## src/rtl/mips_defs.sv

```systemverilog
// Shared definitions for the 5-stage MIPS pipeline: register specifier width,
// ALU op encoding and default datapath width.
package mips_defs;

  localparam int REG_W      = 5;
  localparam int ALU_OP_W   = 4;
  localparam int DATA_W_DEF = 32;

  localparam logic [REG_W-1:0] REG_ZERO = '0;

  localparam logic [ALU_OP_W-1:0] ALU_AND = 4'd0;
  localparam logic [ALU_OP_W-1:0] ALU_OR  = 4'd1;
  localparam logic [ALU_OP_W-1:0] ALU_ADD = 4'd2;
  localparam logic [ALU_OP_W-1:0] ALU_SUB = 4'd6;
  localparam logic [ALU_OP_W-1:0] ALU_SLT = 4'd7;
  localparam logic [ALU_OP_W-1:0] ALU_NOR = 4'd12;

  // True when a write to dst is visible to a read of src; $zero never matches.
  function automatic logic reg_hit(input logic [REG_W-1:0] dst,
                                   input logic [REG_W-1:0] src);
    return (dst != REG_ZERO) && (dst == src);
  endfunction

endpackage

```

## src/rtl/hazard_detect.sv

```systemverilog
// Load-use hazard detection: a load in EX whose destination is read by the
// instruction in ID. A flushed ID instruction never stalls.
module hazard_detect
  import mips_defs::*;
(
  input  logic             ex_valid,
  input  logic             ex_mem_read,
  input  logic [REG_W-1:0] ex_rd,
  input  logic [REG_W-1:0] id_rs,
  input  logic [REG_W-1:0] id_rt,
  input  logic             flush,
  output logic             hz,
  output logic             stall
);

  assign hz    = ex_valid & ex_mem_read & (reg_hit(ex_rd, id_rs) | reg_hit(ex_rd, id_rt));
  assign stall = hz & ~flush;

endmodule

```

## src/rtl/id_ex_stage.sv

```systemverilog
// ID/EX pipeline register with load-use stall and bubble insertion.
// Optional saturating stall counter enabled by defining ID_EX_STALL_CNT_EN.
module id_ex_stage
  import mips_defs::*;
#(
  parameter int DATA_W = DATA_W_DEF,
  parameter int CNT_W  = 16
) (
  input  logic                clk,
  input  logic                rst,
  input  logic                flush,
  input  logic [REG_W-1:0]    id_rs,
  input  logic [REG_W-1:0]    id_rt,
  input  logic [REG_W-1:0]    id_rd,
  input  logic [DATA_W-1:0]   id_rs_data,
  input  logic [DATA_W-1:0]   id_rt_data,
  input  logic [DATA_W-1:0]   id_imm,
  input  logic                id_reg_write,
  input  logic                id_mem_read,
  input  logic                id_mem_write,
  input  logic                id_mem_to_reg,
  input  logic                id_alu_src,
  input  logic [ALU_OP_W-1:0] id_alu_op,
  output logic                stall,
`ifdef ID_EX_STALL_CNT_EN
  output logic [CNT_W-1:0]    stall_count,
`endif
  output logic                ex_valid,
  output logic [REG_W-1:0]    ex_rs,
  output logic [REG_W-1:0]    ex_rt,
  output logic [REG_W-1:0]    ex_rd,
  output logic [DATA_W-1:0]   ex_rs_data,
  output logic [DATA_W-1:0]   ex_rt_data,
  output logic [DATA_W-1:0]   ex_imm,
  output logic                ex_reg_write,
  output logic                ex_mem_read,
  output logic                ex_mem_write,
  output logic                ex_mem_to_reg,
  output logic                ex_alu_src,
  output logic [ALU_OP_W-1:0] ex_alu_op
);

  logic hz;
  logic bubble;

  hazard_detect u_hazard_detect (
    .ex_valid    (ex_valid),
    .ex_mem_read (ex_mem_read),
    .ex_rd       (ex_rd),
    .id_rs       (id_rs),
    .id_rt       (id_rt),
    .flush       (flush),
    .hz          (hz),
    .stall       (stall)
  );

  // A flush bubbles regardless of the hazard; otherwise a hazard bubbles.
  assign bubble = hz | flush;

  // NOTE: sequential state uses non-blocking (<=) so every register samples
  // pre-edge values; blocking here would create order-dependent races.
  always_ff @(posedge clk or posedge rst) begin
    if (rst) begin
      ex_valid      <= 1'b0;
      ex_rs         <= REG_ZERO;
      ex_rt         <= REG_ZERO;
      ex_rd         <= REG_ZERO;
      ex_rs_data    <= '0;
      ex_rt_data    <= '0;
      ex_imm        <= '0;
      ex_reg_write  <= 1'b0;
      ex_mem_read   <= 1'b0;
      ex_mem_write  <= 1'b0;
      ex_mem_to_reg <= 1'b0;
      ex_alu_src    <= 1'b0;
      ex_alu_op     <= '0;
    end else if (bubble) begin
      // Data fields keep stale values; zero specifiers stop forwarding matches.
      ex_valid      <= 1'b0;
      ex_rs         <= REG_ZERO;
      ex_rt         <= REG_ZERO;
      ex_rd         <= REG_ZERO;
      ex_reg_write  <= 1'b0;
      ex_mem_read   <= 1'b0;
      ex_mem_write  <= 1'b0;
      ex_mem_to_reg <= 1'b0;
      ex_alu_src    <= 1'b0;
      ex_alu_op     <= '0;
    end else begin
      ex_valid      <= 1'b1;
      ex_rs         <= id_rs;
      ex_rt         <= id_rt;
      ex_rd         <= id_rd;
      ex_rs_data    <= id_rs_data;
      ex_rt_data    <= id_rt_data;
      ex_imm        <= id_imm;
      ex_reg_write  <= id_reg_write;
      ex_mem_read   <= id_mem_read;
      ex_mem_write  <= id_mem_write;
      ex_mem_to_reg <= id_mem_to_reg;
      ex_alu_src    <= id_alu_src;
      ex_alu_op     <= id_alu_op;
    end
  end

`ifdef ID_EX_STALL_CNT_EN
  always_ff @(posedge clk or posedge rst) begin
    if (rst) begin
      stall_count <= '0;
    end else if (stall && (stall_count != {CNT_W{1'b1}})) begin
      stall_count <= stall_count + 1'b1;
    end
  end
`else
  logic [CNT_W-1:0] unused_cnt;
  assign unused_cnt = '0;
`endif

endmodule

```

## config.mk

```make
export PLATFORM = asap7
export DESIGN_NAME = id_ex_stage
export DESIGN_NICKNAME = d
export VERILOG_FILES = /design/src/rtl/mips_defs.sv /design/src/rtl/hazard_detect.sv /design/src/rtl/id_ex_stage.sv
export SDC_FILE = /design/constraint.sdc
export NUM_CORES = 1
export LEC_CHECK = 0
export BUFFER_PORTS_ARGS = -buffer_cell BUFx4_ASAP7_75t_R
export CORE_UTILIZATION = 25
export CORNER = BC
export CTS_CLUSTER_DIAMETER = 5
export DETAILED_ROUTE_END_ITERATION = 8
export PLACE_DENSITY = 0.55
export SYNTH_ARGS = -nofsm -noshare
export SYNTH_HDL_FRONTEND = slang
export SYNTH_SLANG_ARGS = --single-unit
export TNS_END_PERCENT = 50
```

## constraint.sdc

```tcl
# times in ps, capacitances in fF
create_clock -name clk -period 390 [get_ports clk]
set_input_delay 39 -clock clk [delete_from_list [all_inputs] [get_ports clk]]
set_output_delay 39 -clock clk [all_outputs]
set_load 1 [all_outputs]
```

---- Yosys cells after proc, flatten, opt, wreduce, memory -nomap -nowiden ----
Index checks and enable logic that the tools add are counted.
storage, ports and cells
  register bits ........................... 121
  output and inout bits ................... 122
  bits of input ports ..................... 123
operators by class
  eq/ne operators ......................... 2
  bitwise gates (word level) .............. 6
  muxes and demuxes ....................... 10
  reduce and logical (&&, ||, !) cells .... 3
operator list
  cell               count
  $mux 5             3
  $eq 5x5->1         2
  $mux 1             6
  $reduce_bool 5->1  1
  $mux 4             1
  $and 1x1->1        3
  $logic_and 1x1->1  2
  $or 1x1->1         2
  $not 1->1          1

---- Longest topological paths before layout ----
Gate-level depths: netlist (run 1).
  depth in word-level cells ............... 6
  gate-level depth with buffers ........... 7
  depth with buffers taken out ............ 4

---- Hierarchy ----
A second synthesis (run 1) with hierarchy kept.
unflattened totals
  cell total of the unflattened synthesis .. 514
  area total of the unflattened synthesis .. 77.857 µm²
modules (own cells, without submodules)
  module         seq. area each (µm²)  area an instance (µm²)  instances  cells each
  id_ex_stage    45.869                75.029                  1          496
  hazard_detect  0.000                 2.829                   1          18

---- Worst setup path after synthesis (run 1) ----
Ideal clock, no wire load.
  path kind ............................... reg2out
  from .................................... register ex_rd[1]
  to ...................................... output stall
  data arrival time ....................... 182.3 ps
  slack ................................... 168.7 ps
  required time ........................... 351.0 ps
  path buffers ............................ 3
  stages on the path, launching flop included .. 8
  cells stage by stage .................... DFFASRHQNx1 BUFx6f XOR2x2 AND5x2 BUFx6f OAI21x1 BUFx3 NOR2x1
between the ends
  word-level cells in the longest chain between the ends .. 5
  elaborated cells on any way between the ends .. 8
  those cells by class .................... eq/ne (2); bitwise (3); reduce/logical (3)
ends and longest elaborated chain
  what                                                    RTL line             source
  start: declaration                                      id_ex_stage.sv:31    output logic [REG_W-1:0] ex_rd,
  start signal: assignment                                id_ex_stage.sv:93    ex_rd <= id_rd;
  $eq 5x5->1 / $reduce_bool 5->1 (equally long branches)  mips_defs.sv:21      return (dst != REG_ZERO) && (dst == src);
  $logic_and 1x1->1                                       mips_defs.sv:21
  $or 1x1->1 (*)                                          hazard_detect.sv:16  assign hz = ex_valid & ex_mem_read & (reg_hit(ex_rd, id_rs) | reg_hit(ex_rd, id_rt));
  $and 1x1->1 (*)                                         hazard_detect.sv:16
  $and 1x1->1 (*)                                         hazard_detect.sv:17  assign stall = hz & ~flush;
  end: declaration                                        id_ex_stage.sv:24    output logic stall,
Every way passes the cells marked *; elsewhere a longest branch is shown, timed or not.

---- Worst setup path after layout (run 1) ----
  from .................................... register ex_valid
  to ...................................... output stall
between the ends
  word-level cells in the longest chain between the ends .. 3
ends and longest elaborated chain
  what                      RTL line             source
  start: declaration        id_ex_stage.sv:28    output logic ex_valid,
  start signal: assignment  id_ex_stage.sv:64    ex_valid <= 1'b0;
  start signal: assignment  id_ex_stage.sv:79    ex_valid <= 1'b0;
  start signal: assignment  id_ex_stage.sv:90    ex_valid <= 1'b1;
  $and 1x1->1 (2 in a row)  hazard_detect.sv:16
  $and 1x1->1               hazard_detect.sv:17
Every way passes these cells.

==> results.txt, run 1 <==
M3 WL post-DR - 1820 um
grt ovf - 0
Worst R2R End - ex_rs_data[6]
Worst setup EP type - primary output
Pint - 1.15 mW
register area share after synthesis - 0.390
yosys warns - 1
Startpoint Class - flop
die height - 23.7 um
Area Overhead vs Synth - 32.1%
Initial Utilization - 0.255
fillers - 2,206
Power Dens Cells - 10,600 nW/um^2
Worst-Skew Late Latency - 64 ps
CP startpoint - ex_valid
hold_sp - id_rs[1]
Finished Layout Cells - 1,398
Longest Clk Path Bufs - 2
Finished Core Util - 0.337
Synth top cells by count - OA211x2 (192), INVx1 (122), DFFASRHQNx1 (121)
proportion of layout cells with a drive suffix above 1 - 0.477
clock transition at the registers of the reported paths - 10 ps
M2 WL - 1370 um
Num CTS Buffers - 17
Hold EP - ex_rs[1]
FMAX - 3.26 GHz
DP Wirelength - 2360 um
vias in the first global route - 9,868
post-synth top area share - 0.390
DRC - 0
status - finished clean
GRT Max-Usage Layer - M2
M2 usage - 0.172
Final nets - 1,350
M3 usage - 0.159
first-pass GRT wire length - 5610 um
leakage - 93.6 nW
CTS Root Cell - BUFx8
CTS tree - built
Setup CP Type - flop to primary output
FP Rows - 79
Vias - 10,700
Hold Crit Class - input port to flop
top flop regs - ex_imm (32), ex_rs_data (32), ex_rt_data (32)
wire per inst - 2.73 um
drt total wl - 3810 um
top-count cell post-synth - OA211x2
NetSw - 0.487 mW
fin crit share - 0.787
sequential power share - 0.285
Max Cap Viol - 0
Synth Flop Type - DFFASRHQNx1
Starting DRT DRC Count - 353
combinational fraction of design power - 0.279
endpoints failing setup - 0
CP arrival - 268 ps
Fin Clk Skew - 7.73 ps
Core Box Area - 461 um^2
M4 Resource Use GR - 0.0404
total global-route track usage - 0.0814
final hold viol count - 0
chip width - 23.7 um
CTS resizes - 0
#FFs+latches synth - 121
Netlist Area Pre-Place - 118 um^2
launching point of the worst reg2reg path - ex_rd[1]
die area - 561 um^2
RePlAce Congestion - 0.532
crit-path max FO - 36
Slew HR - 0.372
Hold Path Stages - 3
worst reg2reg path depth - 5
IO Pins - 245
Synth area leader - DFFASRHQNx1
Worst EP required - 351 ps
post-synthesis cell type count - 24
PortBufs - 244
M4 wire length - 456 um
Avg Inst Size Synth - 0.132 um^2
switch share - 0.297
DP Cell Count - 1,325
Synth area leaders - DFFASRHQNx1 (39%), OA211x2 (19%), AND4x1 (8.3%)
CTS H-tree lvls - 4
final slew viol count - 0
Post-Syn Instances - 891
Final Power - 1.64 mW
peak supply drop - 5.34 mV
RSZ-0062 raised after global routing - false
clock share of power - 0.436
largest net degree at the start of global routing - 97
Setup Total Neg Slack - 0 ps
Post-synth ARST share - 1.00
CTS sink count - 121
ANT cells - 0
Worst Max-Slew Pin Slew - 201 ps
R2R setup slack - 93 ps
TritonRoute pass-1 iters - 4
post-route ant nets - 0
min Tclk post-route - 307 ps
vias per inst - 7.65
## cells in the final DEF, fill, tap and decap left out, drive strengths merged
master     netlist  routed
AND5             3       3
OAI21            1       1
AND3            24      24
AND4            96      96
XNOR2           10      10
DFFASRHQN      121     121
XOR2            10      10
INV            123     136
AND2             1       1
OA211          192     192
OR2              1       1
TIEHI            1     121
NOR2             2       2
OR3             96      96
BUF            112     328
OR5              2       2
AO21            96      96
## what timing repair did
| action | in CTS | in global routing |
|---|---|---|
| setup buffers | 0 | 0 |
| hold buffers | 37 | 4 |
| endpoints found under the hold margin | 24 | 4 |
## critical path: stages, from the launching register on
cell and delay (ps):
DFFASRHQNx1 43, OR2x2 51, NOR2x2 22, OAI21x1 9
BUFx3 28, NOR2x1 12, BUFx4 25
## layout make-up
type / count / area, um^2 / area share
clock buffers: 19 / 5.77 / 0.0372
clock inverters: 13 / 1.11 / 0.00714
inverters: 123 / 5.44 / 0.0350
multi-input cells: 534 / 56.7 / 0.365
flip-flops and latches: 121 / 45.9 / 0.295
well taps: 158 / 4.61 / 0.0297
tie cells: 121 / 5.29 / 0.0341
repair buffers: 309 / 30.5 / 0.197
## through the flow
stage	instance area, um^2	setup slack, ps	hold WS (ps)
floorplan	123	127	37.8
global placement	145	117	56.0
detailed placement	145	121	56.3
CTS	155	78.9	1.53
global route	155	68.4	1.17
finish	155	83.2	6.61
## power by group through the flow
stage / sequential, mW / combinational (mW) / clock, mW
finish: 0.467 / 0.458 / 0.715
global route: 0.469 / 0.479 / 0.745
floorplan: 0.474 / 0.285 / 0
global placement: 0.474 / 0.447 / 0
CTS: 0.467 / 0.459 / 0.721
detailed placement: 0.474 / 0.450 / 0
## per-layer routing
layer  up-vias  part of all wire
M7           -                 0
M6           0                 0
M5           0             0.041
M4         165              0.12
M3         769              0.48
M2        5960              0.36
M1        3795                 -
## worst max path at each step
stage | endpoint | slack, ps | cells past startpoint
after global placement | ex_rs_data[6] | 117 | 5
after detailed placement | ex_rs_data[6] | 121 | 5
final | stall | 83 | 6
after global routing | stall | 68 | 6
after floorplan | ex_alu_op[0] | 127 | 1
after CTS | stall | 79 | 6
## logic make-up (layout without fill, tap and decap cells)
| family | Yosys count | in the layout | share of synthesized area |
|---|---|---|---|
| compound gates | 289 | 289 | 0.263 |
| buf+inv | 235 | 464 | 0.127 |
| simple gates | 225 | 225 | 0.190 |
| flops | 121 | 121 | 0.390 |
| xor+xnor | 20 | 20 | 0.0285 |
| other cells | 1 | 121 | 0.000372 |
No activity file was read; power rests on OpenSTA's default activity.
==> run 2: changes to the inputs <==
==> constraint.sdc (replaced) <==
# times in ps, capacitances in fF
create_clock -name clk -period 320 [get_ports clk]
set_input_delay 32 -clock clk [delete_from_list [all_inputs] [get_ports clk]]
set_output_delay 32 -clock clk [all_outputs]
set_load 1 [all_outputs]
==> run 2 against run 1 <==
Against the previous run:
- sequential power is 22% higher
- first-iteration DRC count is 36% lower
- die area stayed put
- register-to-register slack worse by 31 ps
- routed wire length is 1.5% higher
- clock skew is 1.8 ps lower
- final cell count is 2.9% higher
- setup slack worse by 69 ps
- critical endpoint unchanged
- largest power group unchanged
==> results.txt, run 2 (same netlist as run 1, synthesis figures left out) <==
RePlAce Congestion - 0.531 (was 0.532)
FP Rows - 79 (unchanged)
top flop regs - ex_imm (32), ex_rs_data (32), ex_rt_data (32) (unchanged)
endpoints failing setup - 0 (unchanged)
first-pass GRT wire length - 5700 um (was 5610 um)
PortBufs - 244 (unchanged)
Finished Core Util - 0.346 (was 0.337)
total global-route track usage - 0.0828 (was 0.0814)
Final nets - 1,391 (was 1,350)
worst reg2reg path depth - 5 (unchanged)
largest net degree at the start of global routing - 98 (was 97)
Hold Crit Class - input port to async pin (was input port to flop)
drt total wl - 3870 um (was 3810 um)
chip width - 23.7 um (unchanged)
IO Pins - 245 (unchanged)
die area - 561 um^2 (unchanged)
min Tclk post-route - 306 ps
Starting DRT DRC Count - 227 (was 353)
final hold slack - 1.54 ps (was 6.61 ps)
fillers - 2,151 (was 2,206)
Area Overhead vs Synth - 35.7% (was 32.1%)
Vias - 10,800 (was 10,700)
most common cell after layout, fill and taps aside - BUFx4 (unchanged)
post-route ant nets - 0 (unchanged)
Final Power - 2.10 mW (was 1.64 mW)
Slew HR - 0.369 (was 0.372)
die height - 23.7 um (unchanged)
post-route cell area - 159 um^2 (was 155 um^2)
Worst Max-Slew Pin Slew - 202 ps (was 201 ps)
hold buffers post-CTS - 58 (was 37)
Power Dens Cells - 13,200 nW/um^2 (was 10,600 nW/um^2)
DP Wirelength - 2440 um (was 2360 um)
sequential power share - 0.271 (was 0.285)
grt ovf - 0 (unchanged)
RSZ-0062 raised after global routing - false (unchanged)
Worst EP required - 288 ps (was 351 ps)
final slew viol count - 0 (unchanged)
Finished Layout Cells - 1,439 (was 1,398)
crit-path max FO - 27 (was 36)
final hold viol count - 0 (unchanged)
leakage - 97.3 nW (was 93.6 nW)
Pint - 1.53 mW (was 1.15 mW)
switch share - 0.269 (was 0.297)
Setup WS post-layout - 13.7 ps (was 83.2 ps)
fin crit share - 0.957
CTS sink count - 121 (unchanged)
wire per inst - 2.69 um (was 2.73 um)
TritonRoute pass-1 iters - 4 (unchanged)
peak supply drop - 5.98 mV (was 5.34 mV)
Fin Clk Skew - 5.95 ps (was 7.73 ps)
Initial Utilization - 0.255 (unchanged)
CTS resizes - 0 (unchanged)
Setup Fix Bufs, Post-CTS - 0 (unchanged)
Setup CP Type - flop to primary output (unchanged)
most frequent cells in the layout - BUFx4 (244), OA211x2 (192), INVx1 (121), DFFASRHQNx1 (121), TIEHIx1 (121) (unchanged)
NetSw - 0.565 mW (was 0.487 mW)
R2R setup slack - 62 ps (was 93 ps)
CTS Root Cell - BUFx8 (unchanged)
Setup Total Neg Slack - 0 ps (unchanged)
CP arrival - 274 ps (was 268 ps)
clock transition at the registers of the reported paths - 9 ps (was 10 ps)
Core Box Area - 461 um^2 (unchanged)
status - finished clean (unchanged)
Startpoint Class - flop (unchanged)
combinational fraction of design power - 0.272 (was 0.279)
Post-DP Area - 147 um^2 (was 145 um^2)
Worst setup EP type - primary output (unchanged)
DP Cell Count - 1,335 (was 1,325)
vias per inst - 7.54 (was 7.65)
Worst-Skew Late Latency - 61 ps (was 64 ps)
pre-CTS WS - 68.6 ps (was 121 ps)
Longest Clk Path Bufs - 2 (unchanged)
Num CTS Buffers - 17 (unchanged)
proportion of layout cells with a drive suffix above 1 - 0.493 (was 0.477)
CTS tree - built (unchanged)
FMAX - 3.27 GHz
ANT cells - 0 (unchanged)
clock share of power - 0.457 (was 0.436)
vias in the first global route - 9,797 (was 9,868)
CTS H-tree lvls - 4 (unchanged)
Max Cap Viol - 0 (unchanged)
DRC - 0 (unchanged)
## run 2: final cells by class
class	instances	area (um^2)	share of cell area
Inverter	123	5.44	0.0341
Timing Repair Buffer	350	33.9	0.212
Tap cell	158	4.61	0.0289
Multi-Input combinational cell	534	56.7	0.355
Tie cell	121	5.29	0.0332
Clock buffer	29	7.49	0.0470
Clock inverter	3	0.219	0.00137
Sequential cell	121	45.9	0.288
## run 2: path summary, 6_finish.rpt
check	from	end
min	rst	ex_imm[28]
max reg2reg	ex_rd[2]	ex_imm[16]
max	ex_rd[3]	stall
min in group clk	id_rt_data[15]	ex_rt_data[15]
max in group asynchronous	rst	ex_imm[3]
min reg2reg	ex_rt_data[16]	ex_rt_data[16]
## run 2: power by group through the flow
stage	combinational (mW)	sequential [mW]	clock [mW]
final	0.570	0.569	0.959
after global routing	0.596	0.572	0.994
after CTS	0.568	0.570	0.971
after detailed placement	0.551	0.578	0
after global placement	0.549	0.578	0
after floorplan	0.347	0.578	0
## run 2: worst max-delay path: stages (launching register included)
cell,delay (ps)
DFFASRHQNx1,62
XOR2x2,32
AND5x2,64
OAI21x1,17
NOR2x1,10
BUFx4,23
## run 2: per-layer routing
metal | routed length [um] | vias up | global-route usage
M7 | 0 | - | 0
M6 | 0 | 0 | 0
M5 | 159 | 0 | 0.0305
M4 | 445 | 155 | 0.0393
M3 | 1810 | 786 | 0.158
M2 | 1460 | 6032 | 0.181
M1 | - | 3876 | -
